This run uses the IHP SG13G2 PDK with a modified .lib file. The gates' delay, capacitance and power values were changed, so the results differ from those of the original IHP SG13G2. The other PDK files (.lef, .gds, wire RC) are unchanged.

## src/rtl/fifo_pkg.sv

```systemverilog
// Shared pointer types and Gray-code conversions for the asynchronous FIFO.
// Conversions work on a 32-bit word so that any pointer width up to 32 bits can use them.
`timescale 1ns/1ps
package fifo_pkg;

  localparam int FIFO_ADDR_WIDTH = 4;

  typedef logic [FIFO_ADDR_WIDTH:0]   ptr_t;
  typedef logic [FIFO_ADDR_WIDTH-1:0] addr_t;
  typedef logic [31:0]                word_t;

  function automatic word_t bin2gray(input word_t b);
    return b ^ (b >> 1);
  endfunction

  // Zero-extended Gray input yields the correct binary value in the low bits
  function automatic word_t gray2bin(input word_t g);
    word_t b;
    b = g;
    for (int i = 30; i >= 0; i--) begin
      b[i] = b[i+1] ^ g[i];
    end
    return b;
  endfunction

endpackage

```

## src/rtl/fifo_wptr_full_sync.sv

```systemverilog
// Multi-flop synchronizer chain bringing a Gray pointer into the write clock domain.
`timescale 1ns/1ps
module sync_nff #(
  parameter int WIDTH  = 5,
  parameter int STAGES = 2
) (
  input  logic             clk,
  input  logic             rst_n,
  input  logic [WIDTH-1:0] d,
  output logic [WIDTH-1:0] q
);

  logic [STAGES-1:0][WIDTH-1:0] chain_reg;

  always_ff @(posedge clk or negedge rst_n) begin
    if (!rst_n) begin
      chain_reg <= '0;
    end else begin
      chain_reg <= {chain_reg[STAGES-2:0], d};
    end
  end

  assign q = chain_reg[STAGES-1];

endmodule

```

## src/rtl/fifo_wptr_full.sv

```systemverilog
// Write-side pointer, full/almost-full, overflow and pessimistic fill level of the async FIFO.
`timescale 1ns/1ps
module fifo_wptr_full
  import fifo_pkg::*;
#(
  parameter int ADDR_WIDTH  = FIFO_ADDR_WIDTH,
  parameter int SYNC_STAGES = 2,
  parameter int AF_MARGIN   = 2
) (
  input  logic                  clk,
  input  logic                  rst_n,
  input  logic                  wr_en,
  input  logic [ADDR_WIDTH:0]   rptr_gray_async,
  output logic                  mem_we,
  output logic [ADDR_WIDTH-1:0] waddr,
  output logic [ADDR_WIDTH:0]   wptr_gray,
  output logic                  full,
  output logic                  almost_full,
  output logic                  overflow,
  output logic [ADDR_WIDTH:0]   wr_level
);

  localparam int PW    = ADDR_WIDTH + 1;
  localparam int DEPTH = 2 ** ADDR_WIDTH;
  localparam logic [PW-1:0] AF_THRESH = PW'(DEPTH - AF_MARGIN);

  logic [PW-1:0] rq_sync;
  logic [PW-1:0] rbin_sync;
  logic [PW-1:0] full_cmp;
  logic [PW-1:0] wbin_reg,  wbin_next;
  logic [PW-1:0] wgray_reg, wgray_next;
  logic [PW-1:0] level_reg, level_next;
  logic          full_reg,  full_next;
  logic          af_reg,    af_next;
  logic          ovf_reg,   ovf_next;
  logic          accept;

  sync_nff #(
    .WIDTH  (PW),
    .STAGES (SYNC_STAGES)
  ) u_rptr_sync (
    .clk   (clk),
    .rst_n (rst_n),
    .d     (rptr_gray_async),
    .q     (rq_sync)
  );

  assign accept     = wr_en & ~full_reg;
  assign wbin_next  = wbin_reg + PW'(accept);
  assign wgray_next = PW'(bin2gray(32'(wbin_next)));

  // Full when the write pointer sits exactly one lap ahead of the synchronized read pointer
  assign full_cmp   = {~rq_sync[PW-1:PW-2], rq_sync[PW-3:0]};
  assign full_next  = (wgray_next == full_cmp);

  // Stale read pointer makes this an over-estimate of the real occupancy
  assign rbin_sync  = PW'(gray2bin(32'(rq_sync)));
  assign level_next = wbin_next - rbin_sync;
  assign af_next    = (level_next >= AF_THRESH);
  assign ovf_next   = wr_en & full_reg;

  always_ff @(posedge clk or negedge rst_n) begin
    if (!rst_n) begin
      wbin_reg  <= '0;
      wgray_reg <= '0;
      level_reg <= '0;
      full_reg  <= 1'b0;
      af_reg    <= 1'b0;
      ovf_reg   <= 1'b0;
    end else begin
      wbin_reg  <= wbin_next;
      wgray_reg <= wgray_next;
      level_reg <= level_next;
      full_reg  <= full_next;
      af_reg    <= af_next;
      ovf_reg   <= ovf_next;
    end
  end

  assign mem_we      = accept;
  assign waddr       = wbin_reg[ADDR_WIDTH-1:0];
  assign wptr_gray   = wgray_reg;
  assign full        = full_reg;
  assign almost_full = af_reg;
  assign overflow    = ovf_reg;
  assign wr_level    = level_reg;

endmodule

```

## config.mk

```make
export PLATFORM = ihp-sg13g2
export DESIGN_NAME = fifo_wptr_full
export DESIGN_NICKNAME = d
export VERILOG_FILES = /design/src/rtl/fifo_pkg.sv /design/src/rtl/fifo_wptr_full_sync.sv /design/src/rtl/fifo_wptr_full.sv
export SDC_FILE = /design/constraint.sdc
export NUM_CORES = 1
export LEC_CHECK = 0
export BUFFER_PORTS_ARGS = -buffer_cell sg13g2_buf_2
export CAP_MARGIN = 25
export CORE_MARGIN = 20
export CORE_UTILIZATION = 45
export DETAILED_ROUTE_END_ITERATION = 12
export GPL_TIMING_DRIVEN = 1
export LIB_FILES = /design/modified/sg13g2_stdcell_typ_1p20V_25C.lib
export PLACE_DENSITY_LB_ADDON = 0.12
export SYNTH_ARGS = -nofsm -noshare
export SYNTH_HDL_FRONTEND = slang
export SYNTH_SLANG_ARGS = --single-unit
```

## constraint.sdc

```tcl
create_clock -name clk -period 2.28 [get_ports clk]
set_clock_uncertainty 0.15 [all_clocks]
set_input_delay 0.456 -clock clk [delete_from_list [all_inputs] [get_ports clk]]
set_output_delay 0.456 -clock clk [all_outputs]
set_load 0.02 [all_outputs]
```

## ihp-sg13g2_excerpts/config.mk

```make
# Excerpt of ihp-sg13g2/config.mk
# The design's config.mk overrides what is set with ?=.
export DONT_USE_CELLS += \
sg13g2_lgcp_1 \
sg13g2_sighold \
sg13g2_slgcp_1 \
sg13g2_dfrbp_2
export IO_PLACER_V ?= Metal2
export IO_PLACER_H ?= Metal3
export MIN_ROUTING_LAYER    ?= Metal2
export MAX_ROUTING_LAYER    ?= Metal5
```

## ihp-sg13g2_excerpts/tech.lef

```lef
# Excerpt of ihp-sg13g2/lef/sg13g2_tech.lef
LAYER Metal2
  TYPE ROUTING ;
  DIRECTION VERTICAL ;
  PITCH 0.48 ;
  WIDTH 0.20 ;
END Metal2
LAYER Metal3
  TYPE ROUTING ;
  DIRECTION HORIZONTAL ;
  PITCH 0.42 ;
  WIDTH 0.20 ;
END Metal3
LAYER Metal4
  TYPE ROUTING ;
  DIRECTION VERTICAL ;
  PITCH 0.48 ;
  WIDTH 0.20 ;
END Metal4
LAYER Metal5
  TYPE ROUTING ;
  DIRECTION HORIZONTAL ;
  PITCH 0.42 ;
  WIDTH 0.20 ;
END Metal5
# Excerpt of ihp-sg13g2/lef/sg13g2_stdcell.lef
SITE CoreSite
  CLASS CORE ;
  SIZE 0.48 BY 3.78 ;
END CoreSite
```

## ihp-sg13g2_excerpts/setRC.tcl

```tcl
# Excerpt of ihp-sg13g2/setRC.tcl
# kohm/um and pF/um, for estimates until the routed wires are extracted.
set_layer_rc -layer Metal2 -resistance 2.53519E-03 -capacitance 1.69121E-04
set_layer_rc -layer Metal3 -resistance 1.54329E-03 -capacitance 1.82832E-04
set_layer_rc -layer Metal4 -resistance 6.31424E-04 -capacitance 1.66454E-04
set_layer_rc -layer Metal5 -resistance 6.84051E-04 -capacitance 8.57431E-05
set_wire_rc -signal -resistance 2.07259E-03 -capacitance 1.73072E-04
set_wire_rc -clock -resistance 2.48603E-03 -capacitance 1.44812E-04
```

## ihp-sg13g2_excerpts/modified/cells.lib

```liberty
/* modified .lib (not the original values) */
/* An excerpt, not the whole library; the values are the modified ones that the flow read. Cells:
   for some kinds of gate, the type with the most instances after synthesis. Some cells of the worst
   setup path after layout are included. Some of that path's arcs have their delay table, with only
   the index points near the path's slews and loads. Of an arc's conditions, only those that set its
   delay on the path are kept. Further tables are examples, with their first few index points only.
   Everything else is left out. */
/* /design/modified/sg13g2_stdcell_typ_1p20V_25C.lib (modified) */
library (sg13g2_stdcell_typ_1p20V_25C) {
  delay_model : table_lookup;
  capacitive_load_unit (1,pf);
  leakage_power_unit : "1pW";
  time_unit : "1ns";
  voltage_unit : "1V";
  nom_voltage : 1.2;
  power_lut_template (POWER_7x7ds1) {
    variable_1 : input_transition_time;
    variable_2 : total_output_net_capacitance;
  }
  lu_table_template (TIMING_DELAY_7x7ds1) {
    variable_1 : input_net_transition;
    variable_2 : total_output_net_capacitance;
  }
  power_lut_template (passive_POWER_7x1ds1) {
    variable_1 : input_transition_time;
  }
  cell (sg13g2_a21o_1) {
    area : 12.7008;
    pin (X) {
      direction : "output";
      function : "((A1*A2)+B1)";
      max_capacitance : 0.3;
      timing () {
        related_pin : "B1";
        timing_sense : positive_unate;
        timing_type : combinational;
        when : "(A1 * !A2)";
        cell_rise (TIMING_DELAY_7x7ds1) {
          index_1 ("0.0966, 0.174");
          index_2 ("0.001, 0.0234, 0.039");
          values ( \
            "0.119989, 0.21362, 0.273522", \
            "0.149316, 0.246167, 0.306094" \
          );
        }
      }
    }
    pin (A1) {
      direction : "input";
      capacitance : 0.00260888;
    }
    pin (A2) {
      direction : "input";
      capacitance : 0.00269505;
    }
    pin (B1) {
      direction : "input";
      capacitance : 0.00252636;
    }
  }
  cell (sg13g2_a21oi_1) {
    area : 9.072;
    cell_leakage_power : 200.335;
    pin (Y) {
      direction : "output";
      function : "!((A1*A2)+B1)";
      max_capacitance : 0.3;
    }
    pin (A1) {
      direction : "input";
      capacitance : 0.00289336;
    }
    pin (A2) {
      direction : "input";
      capacitance : 0.00292751;
    }
    pin (B1) {
      direction : "input";
      capacitance : 0.00276316;
    }
  }
  cell (sg13g2_and2_1) {
    area : 9.072;
    cell_leakage_power : 276.596;
    pin (X) {
      direction : "output";
      function : "(A*B)";
      max_capacitance : 0.3;
    }
    pin (A) {
      direction : "input";
      capacitance : 0.00355958;
    }
    pin (B) {
      direction : "input";
      capacitance : 0.00355057;
    }
  }
  cell (sg13g2_and4_1) {
    area : 14.5152;
    pin (X) {
      direction : "output";
      function : "(A*B*C*D)";
      max_capacitance : 0.3;
      timing () {
        related_pin : "A";
        timing_sense : positive_unate;
        timing_type : combinational;
        cell_rise (TIMING_DELAY_7x7ds1) {
          index_1 ("0.0186, 0.0966, 0.174");
          index_2 ("0.001, 0.0234");
          values ( \
            "0.166123, 0.287109", \
            "0.210036, 0.332023", \
            "0.2459, 0.369227" \
          );
        }
      }
    }
    pin (A) {
      direction : "input";
      capacitance : 0.00331768;
    }
    pin (B) {
      direction : "input";
      capacitance : 0.00349411;
    }
    pin (C) {
      direction : "input";
      capacitance : 0.00348767;
    }
    pin (D) {
      direction : "input";
      capacitance : 0.00349881;
    }
  }
  cell (sg13g2_buf_8) {
    area : 23.5872;
    cell_leakage_power : 1163.72;
    pin (X) {
      direction : "output";
      function : "A";
      max_capacitance : 2.4;
      timing () {
        related_pin : "A";
        timing_sense : positive_unate;
        timing_type : combinational;
        cell_rise (TIMING_DELAY_7x7ds1) {
          index_1 ("0.0186, 0.0966");
          index_2 ("0.001, 0.1872, 0.312");
          values ( \
            "0.0676032, 0.15574, 0.208819", \
            "0.113351, 0.202911, 0.25581" \
          );
        }
      }
    }
    pin (A) {
      direction : "input";
      capacitance : 0.00848012;
    }
  }
  cell (sg13g2_dfrbpq_1) {
    area : 48.9888;
    cell_leakage_power : 908.718;
    pin (Q) {
      direction : "output";
      function : "IQ";
      max_capacitance : 0.3;
    }
    pin (CLK) {
      direction : "input";
      capacitance : 0.00268659;
      internal_power () {
        rise_power (passive_POWER_7x1ds1) {
          index_1 ("0.0186, 0.0966, 0.174");
          values ( \
            "0.00662808, 0.0063963, 0.00641214" \
          );
        }
      }
    }
    pin (D) {
      direction : "input";
      capacitance : 0.00137703;
    }
    pin (RESET_B) {
      direction : "input";
      capacitance : 0.00493406;
    }
    ff (IQ,IQN) {
      clear : "RESET_B'";
      clocked_on : "CLK";
      next_state : "D";
    }
  }
  cell (sg13g2_dfrbpq_2) {
    area : 50.8032;
    pin (Q) {
      direction : "output";
      function : "IQ";
      max_capacitance : 0.6;
      timing () {
        related_pin : "CLK";
        timing_sense : non_unate;
        timing_type : rising_edge;
        cell_fall (TIMING_DELAY_7x7ds1) {
          index_1 ("0.0186, 0.0966");
          index_2 ("0.001, 0.0468");
          values ( \
            "0.208495, 0.286461", \
            "0.255466, 0.333343" \
          );
        }
      }
    }
    pin (CLK) {
      direction : "input";
      capacitance : 0.00269569;
    }
    pin (D) {
      direction : "input";
      capacitance : 0.00138058;
    }
    pin (RESET_B) {
      direction : "input";
      capacitance : 0.0049768;
    }
    ff (IQ,IQN) {
      clear : "RESET_B'";
      clocked_on : "CLK";
      next_state : "D";
    }
  }
  cell (sg13g2_inv_1) {
    area : 5.4432;
    cell_leakage_power : 163.178;
    pin (Y) {
      direction : "output";
      function : "!(A)";
      max_capacitance : 0.3;
    }
    pin (A) {
      direction : "input";
      capacitance : 0.00375636;
    }
  }
  cell (sg13g2_inv_4) {
    area : 10.8864;
    pin (Y) {
      direction : "output";
      function : "!(A)";
      max_capacitance : 1.2;
      timing () {
        related_pin : "A";
        timing_sense : negative_unate;
        timing_type : combinational;
        cell_rise (TIMING_DELAY_7x7ds1) {
          index_1 ("0.0186, 0.0966, 0.174");
          index_2 ("0.001, 0.0936, 0.156");
          values ( \
            "0.0243966, 0.123238, 0.186611", \
            "0.0453564, 0.185163, 0.250989", \
            "0.0554375, 0.234096, 0.307834" \
          );
        }
      }
    }
    pin (A) {
      direction : "input";
      capacitance : 0.0146996;
    }
  }
  cell (sg13g2_mux2_2) {
    area : 19.9584;
    cell_leakage_power : 664.978;
    pin (X) {
      direction : "output";
      function : "(!S*A0)+(S*A1)";
      max_capacitance : 0.6;
      timing () {
        related_pin : "S";
        timing_sense : negative_unate;
        timing_type : combinational;
        when : "(A0 * !A1)";
        cell_fall (TIMING_DELAY_7x7ds1) {
          index_1 ("0.174, 0.3294");
          index_2 ("0.001, 0.0468");
          values ( \
            "0.328375, 0.448712", \
            "0.375257, 0.495527" \
          );
        }
      }
    }
    pin (A0) {
      direction : "input";
      capacitance : 0.00388091;
    }
    pin (A1) {
      direction : "input";
      capacitance : 0.00402538;
    }
    pin (S) {
      direction : "input";
      capacitance : 0.00705905;
    }
  }
  cell (sg13g2_nand2b_2) {
    area : 14.5152;
    pin (Y) {
      direction : "output";
      function : "!(!A_N*B)";
      max_capacitance : 0.6;
      timing () {
        related_pin : "A_N";
        timing_sense : positive_unate;
        timing_type : combinational;
        cell_fall (TIMING_DELAY_7x7ds1) {
          index_1 ("0.0186, 0.0966");
          index_2 ("0.001, 0.0468");
          values ( \
            "0.133057, 0.297408", \
            "0.193371, 0.358077" \
          );
        }
      }
    }
    pin (A_N) {
      direction : "input";
      capacitance : 0.00248564;
    }
    pin (B) {
      direction : "input";
      capacitance : 0.0063457;
    }
  }
  cell (sg13g2_nand3_1) {
    area : 9.072;
    cell_leakage_power : 139.496;
    pin (Y) {
      direction : "output";
      function : "!(A*B*C)";
      max_capacitance : 0.3;
      internal_power () {
        related_pin : "C";
        rise_power (POWER_7x7ds1) {
          index_1 ("0.0186, 0.0966, 0.174");
          index_2 ("0.001, 0.0234");
          values ( \
            "0.0012806, 0.00128709", \
            "0.001165, 0.001229", \
            "0.00119761, 0.00119829" \
          );
        }
      }
    }
    pin (A) {
      direction : "input";
      capacitance : 0.00325414;
    }
    pin (B) {
      direction : "input";
      capacitance : 0.00340072;
    }
    pin (C) {
      direction : "input";
      capacitance : 0.00336646;
    }
  }
  cell (sg13g2_nor2_1) {
    area : 7.2576;
    cell_leakage_power : 186.578;
    pin (Y) {
      direction : "output";
      function : "!(A+B)";
      max_capacitance : 0.3;
      timing () {
        related_pin : "A";
        timing_sense : negative_unate;
        timing_type : combinational;
        cell_rise (TIMING_DELAY_7x7ds1) {
          index_1 ("0.0186, 0.0966, 0.174");
          index_2 ("0.001, 0.0234");
          values ( \
            "0.0390115, 0.160813", \
            "0.0610179, 0.189757", \
            "0.0729752, 0.215012" \
          );
        }
      }
    }
    pin (A) {
      direction : "input";
      capacitance : 0.0044698;
    }
    pin (B) {
      direction : "input";
      capacitance : 0.00429102;
    }
  }
  cell (sg13g2_o21ai_1) {
    area : 9.072;
    cell_leakage_power : 301.403;
    pin (Y) {
      direction : "output";
      function : "!((A1+A2)*B1)";
      max_capacitance : 0.3;
      timing () {
        related_pin : "A1";
        timing_sense : negative_unate;
        timing_type : combinational;
        cell_rise (TIMING_DELAY_7x7ds1) {
          index_1 ("0.0186, 0.0966, 0.174");
          index_2 ("0.001, 0.0234, 0.039");
          values ( \
            "0.0621626, 0.207973, 0.307815", \
            "0.0886739, 0.23811, 0.338215", \
            "0.105912, 0.263901, 0.364373" \
          );
        }
      }
    }
    pin (A1) {
      direction : "input";
      capacitance : 0.00333783;
    }
    pin (A2) {
      direction : "input";
      capacitance : 0.00330719;
    }
    pin (B1) {
      direction : "input";
      capacitance : 0.00317753;
    }
  }
  cell (sg13g2_or3_1) {
    area : 12.7008;
    cell_leakage_power : 221.9;
    pin (X) {
      direction : "output";
      function : "(A+B+C)";
      max_capacitance : 0.3;
      timing () {
        related_pin : "B";
        timing_sense : positive_unate;
        timing_type : combinational;
        cell_fall (TIMING_DELAY_7x7ds1) {
          index_1 ("0.0186, 0.0966");
          index_2 ("0.001, 0.0234, 0.039");
          values ( \
            "0.134512, 0.213249, 0.25298", \
            "0.164086, 0.243103, 0.283263" \
          );
        }
      }
    }
    pin (A) {
      direction : "input";
      capacitance : 0.00308713;
    }
    pin (B) {
      direction : "input";
      capacitance : 0.00300788;
    }
    pin (C) {
      direction : "input";
      capacitance : 0.00285967;
    }
  }
  cell (sg13g2_xnor2_1) {
    area : 14.5152;
    cell_leakage_power : 455.755;
    pin (Y) {
      direction : "output";
      function : "!(A^B)";
      max_capacitance : 0.3;
      timing () {
        related_pin : "B";
        timing_sense : non_unate;
        timing_type : combinational;
        cell_rise (TIMING_DELAY_7x7ds1) {
          index_1 ("0.0186, 0.0966, 0.174");
          index_2 ("0.0234, 0.039, 0.0648");
          values ( \
            "0.162189, 0.24321, 0.376971", \
            "0.194601, 0.275882, 0.40975", \
            "0.225447, 0.307601, 0.441482" \
          );
        }
      }
      internal_power () {
        related_pin : "B";
        rise_power (POWER_7x7ds1) {
          index_1 ("0.0186, 0.0966, 0.174");
          index_2 ("0.001, 0.0234, 0.039");
          values ( \
            "0.00525008, 0.00522826, 0.00510915", \
            "0.00502753, 0.00513158, 0.00510629", \
            "0.00503121, 0.00514078, 0.00510449" \
          );
        }
      }
    }
    pin (A) {
      direction : "input";
      capacitance : 0.00685858;
    }
    pin (B) {
      direction : "input";
      capacitance : 0.00620774;
    }
  }
}
```

# results with the modified .lib
Cells and area after synthesis, for the excerpt's cell types
- cells by type (cell type ; number ; area (um2)):
    dfrbpq_1 ; 27 ; 1322.7
    xnor2_1 ; 22 ; 319.3
    nand3_1 ; 11 ; 99.8
    o21ai_1 ; 11 ; 99.8
    nor2_1 ; 11 ; 79.8
    a21oi_1 ; 8 ; 72.6
    inv_1 ; 7 ; 38.1
    a21o_1 ; 4 ; 50.8
    buf_8 ; 3 ; 70.8
    and2_1 ; 3 ; 27.2
    nand2b_2 ; 2 ; 29.0
    or3_1 ; 2 ; 25.4
    mux2_2 ; 1 ; 20.0
    and4_1 ; 1 ; 14.5
    inv_4 ; 1 ; 10.9
    other types (14) ; 33 ; 348.3
    all cells ; 147 ; 2629.0

Slew, load and delay along the final worst setup path
Extracted parasitics: loads include the wires, and delays are computed at the effective capacitance, not at the whole load.
- kind: register -> register
- launch clock arrival: 0.2401 ns
- arcs (cell type ; arc ; transitions ; wire delay to the input (ns) ; input transition (ns) ; fanout ; load capacitance (pF) ; cell delay (ns)):
    dfrbpq_2 ; CLK to Q ; rise to fall ; 0.0000 ; 0.0564 ; 4 ; 0.0180 ; 0.2601
    nand2b_2 ; A_N to Y ; fall to fall ; 0.0002 ; 0.0504 ; 2 ; 0.0198 ; 0.2250
    inv_4 ; A to Y ; fall to rise ; 0.0003 ; 0.1172 ; 4 ; 0.0190 ; 0.0772
    xnor2_1 ; B to Y ; rise to rise ; 0.0002 ; 0.0610 ; 5 ; 0.0310 ; 0.2191
    mux2_2 ; S to X ; rise to fall ; 0.0006 ; 0.2484 ; 2 ; 0.0070 ; 0.3666
    or3_1 ; B to X ; fall to fall ; 0.0000 ; 0.0668 ; 2 ; 0.0071 ; 0.1743
    nand3_1 ; A to Y ; fall to rise ; 0.0000 ; 0.0476 ; 3 ; 0.0152 ; 0.1254
    a21o_1 ; B1 to X ; rise to rise ; 0.0002 ; 0.1337 ; 1 ; 0.0048 ; 0.1501
    a21o_1 ; A1 to X ; rise to rise ; 0.0000 ; 0.0502 ; 1 ; 0.0076 ; 0.1602
    and4_1 ; A to X ; rise to rise ; 0.0001 ; 0.0618 ; 1 ; 0.0034 ; 0.2032
- arrival: 2.2033 ns
- required time: 2.2161 ns
- slack: 0.0128 ns

# results with the modified .lib
==> results.sh <==
export IMPL_num_tap_cells=0
export IMPL_htreeDepth=2
export IMPL_dp_cells=207
export IMPL_r2r_worst_path_cells=9
export IMPL_synth_most_common_cell="dfrbpq_1"
export IMPL_rsz0062_at_grt="true"
export IMPL_clock_latency_ps=240
export IMPL_synth_compound_area_share_pct=10.3
export IMPL_hold_end="u_rptr_sync.q[4]$_DFF_PN0_"
export IMPL_cts_sinks=27
export IMPL_r2r_slack_ps=10
export IMPL_antenna_cells=0
export IMPL_drive_gt1_share_pct=21.7
export IMPL_row_count=19
export IMPL_cts_hold_buf=0
export IMPL_cts_buffers_inserted=5
export IMPL_die_h_um=116
export IMPL_synthMuxAreaShare_pct=1.45
export IMPL_regArea_um2=1330
export IMPL_grt_total_usage_pct=4.92
export IMPL_synth_warnings=1
export IMPL_multiInputGateArea_um2=1180
export IMPL_antenna_left=0
export IMPL_p_int_w=0.000934
export IMPL_status="finished, final reports clean"
export IMPL_first_pass_iters=4
export IMPL_post_dp_hpwl_mm=3.77
export IMPL_yosys_top_cells_count="27 x dfrbpq_1, 22 x xnor2_1, 11 x nand3_1, 11 x nor2_1, 11 x o21ai_1"
export IMPL_ys_types=29
export IMPL_p_sw_w=0.000819
export IMPL_gp_congestion=0.529
export IMPL_min_from="u_rptr_sync.chain_reg[4]$_DFF_PN0_"
export IMPL_syn_inst=147
export IMPL_die_area_um2=13600
export IMPL_layout_nets=226
export IMPL_worst_slew_pin_slew_ps=281
export IMPL_vias=1286
export IMPL_setup_violations_final=0
export IMPL_cts_tree="done"
export IMPL_crit_type="reg -> reg"
export IMPL_synth_top_area_share_pct=50.3
export IMPL_clock_fmax_mhz=441
export IMPL_min_period_ps=2270
export IMPL_clk_path_buf_depth=2
export IMPL_comb_power_share_pct=57.5
export IMPL_yosysTopAreaCell="dfrbpq_1"
export IMPL_port_buffers=25
export IMPL_antenna_found_initial=0
export IMPL_maxCapViolations=0
export IMPL_synth_comb_area_leader="simple AND/OR/NAND/NOR gates"
export IMPL_leakagePower_nw=367
export IMPL_ir_worst_vdd_mv=7.21
export IMPL_drv_fanout=0
export IMPL_clkPwrFrac_pct=9.1
export IMPL_syn_cell_area_um2=2630
export IMPL_synth_area_per_cell_um2=17.9
export IMPL_layout_area_overhead_vs_synth_pct=21.9
export IMPL_start_kind="flop"
export IMPL_wl_mm=4.79
export IMPL_seq_area_frac_synth_pct=50.3
export IMPL_cts_root_buf="buf_4"
export IMPL_r2r_start="full$_DFF_PN0_"
export IMPL_pre_cts_ws_ps=-180
export IMPL_pin_count=26
export IMPL_switching_share_pct=46.7
export IMPL_die_x_um=116
export IMPL_route_detailed_drc=0
export IMPL_whs_path_depth=0
export IMPL_grt_pass1_wl_mm=7.50
export IMPL_hold_path_class="reg -> reg"
export IMPL_grt_pass1_vias=1212
export IMPL_synthSimpleGateAreaFrac_pct=17.9
export IMPL_core_um2=5450
export IMPL_nFillCells=308
export IMPL_critPathCaptureType="flop"
export IMPL_max_slew_margin_pct=88.8
export IMPL_seq_power_share_pct=33.4
export IMPL_synthTopCellsByArea="dfrbpq_1 50%, xnor2_1 12%, nand3_1 3.8%"
export IMPL_final_cells=217
export IMPL_cp_required_ps=2220
export IMPL_clkTransAtPathRegs_ps=60
export IMPL_fin_crit_sh_pct=99.4
export IMPL_r2r_end="almost_full$_DFF_PN0_"
export IMPL_wire_per_inst_um=22.1
export IMPL_synth_seq_cells=27
export IMPL_cp_arrival_ps=2200
export IMPL_hold_viol_final=0
export IMPL_synthesis_nets=155
export IMPL_synthFlopType="dfrbpq_1"
export IMPL_start_util_pct=48.3
export IMPL_cp_max_fo=5
export IMPL_pwr_density_cell_nw_per_um2=547
export IMPL_slew_viol_final=0
export IMPL_setup_ws_ps=12.8
export IMPL_synth_xor_area_share_pct=14.9
export IMPL_grt_ovfl_total=0
export IMPL_avgViaCountPerCell=5.93
export IMPL_drt_iter0_drc=106
export IMPL_grt_max_degree=9
cell families (layout without fill, tap and decap cells):
| family | Yosys count | after routing |
|---|---|---|
| buffers and inverters | 13 | 83 |
| AO/OA/AOI/OAI | 27 | 27 |
| flip-flops | 27 | 27 |
| AND/OR/NAND/NOR | 51 | 51 |
| XOR/XNOR | 27 | 27 |
| multiplexers | 2 | 2 |
final cells by class:
type                    instances  share of cell area [%]
inverters                      10                    1.98
clock buffers                   6                    2.55
flip-flops and latches         27                    41.4
multi-input cells             107                    36.8
repair buffers                 67                    17.3
power groups by stage:
stage,Sequential (W),Combinational (W),Clock (W)
after floorplan,0.000665,0.000560,0
after global placement,0.000585,0.000929,0
after detailed placement,0.000592,0.000960,0
after CTS,0.000587,0.000970,0.000167
after global routing,0.000598,0.00111,0.000180
final,0.000585,0.00101,0.000160
metal layers:
layer / wire [um] / track usage, % / vias up
Metal1: - / - / 665
Metal2: 2500 / 12.4 / 575
Metal3: 2090 / 7.73 / 46
Metal4: 201 / 0.139 / 0
Metal5: 0 / 0 / -
critical path, cell delays in order (launching register included):
cell	delay, ps
dfrbpq_2	260
nand2b_2	230
inv_4	80
xnor2_1	220
mux2_2	370
or3_1	170
nand3_1	130
a21o_1	150
a21o_1	160
and4_1	200
placed cells by master (no fill, tap or decap), drive strengths merged:
| master | synthesis | final |
|---|---|---|
| a22oi | 3 | 3 |
| nand3 | 11 | 11 |
| or3 | 2 | 2 |
| o21ai | 11 | 11 |
| mux2 | 2 | 2 |
| or4 | 1 | 1 |
| nand2 | 8 | 8 |
| buf | 3 | 73 |
| and2 | 3 | 3 |
| nor3 | 5 | 5 |
| nor2 | 12 | 12 |
| a21oi | 8 | 8 |
| or2 | 1 | 1 |
| nand3b | 1 | 1 |
| xor2 | 5 | 5 |
| dfrbpq | 27 | 27 |
| a21o | 4 | 4 |
| and3 | 1 | 1 |
| a221oi | 1 | 1 |
| and4 | 1 | 1 |
| inv | 10 | 10 |
| nand2b | 3 | 3 |
| nor4 | 2 | 2 |
| xnor2 | 22 | 22 |
timing repair:
action,in CTS,in global routing
resized for setup,1,4
setup endpoints to repair,1,2
setup buffers,1,3
pin swaps,3,6
stage by stage:
stage / setup TNS (ps) / cell area, um^2 / power (W) / utilization [%] / hold slack (ps)
6_report: 0 / 3210 / 0.00175 / 58.9 / 104
5_1_grt: -85.3 / 3210 / 0.00189 / 58.9 / 108
4_1_cts: 0 / 3160 / 0.00172 / 58.0 / 107
3_5_place_dp: -244 / 3070 / 0.00155 / 56.3 / 85.9
3_3_place_gp: -158 / 3070 / 0.00151 / 56.3 / 83.4
2_1_floorplan: -242 / 2630 / 0.00123 / - / 80.8
worst max-delay path by stage:
stage	start	endpoint	slack, ps	depth (start not counted)
global placement	wr_en	almost_full$_DFF_PN0_	-110	10
floorplan	wr_en	almost_full$_DFF_PN0_	-200	9
finish	full$_DFF_PN0_	almost_full$_DFF_PN0_	10	9
global route	wbin_reg[0]$_DFF_PN0_	almost_full$_DFF_PN0_	-90	10
CTS	full$_DFF_PN0_	almost_full$_DFF_PN0_	20	9
detailed placement	wr_en	almost_full$_DFF_PN0_	-180	10
Note: power is estimated with default switching activity, not from simulation.
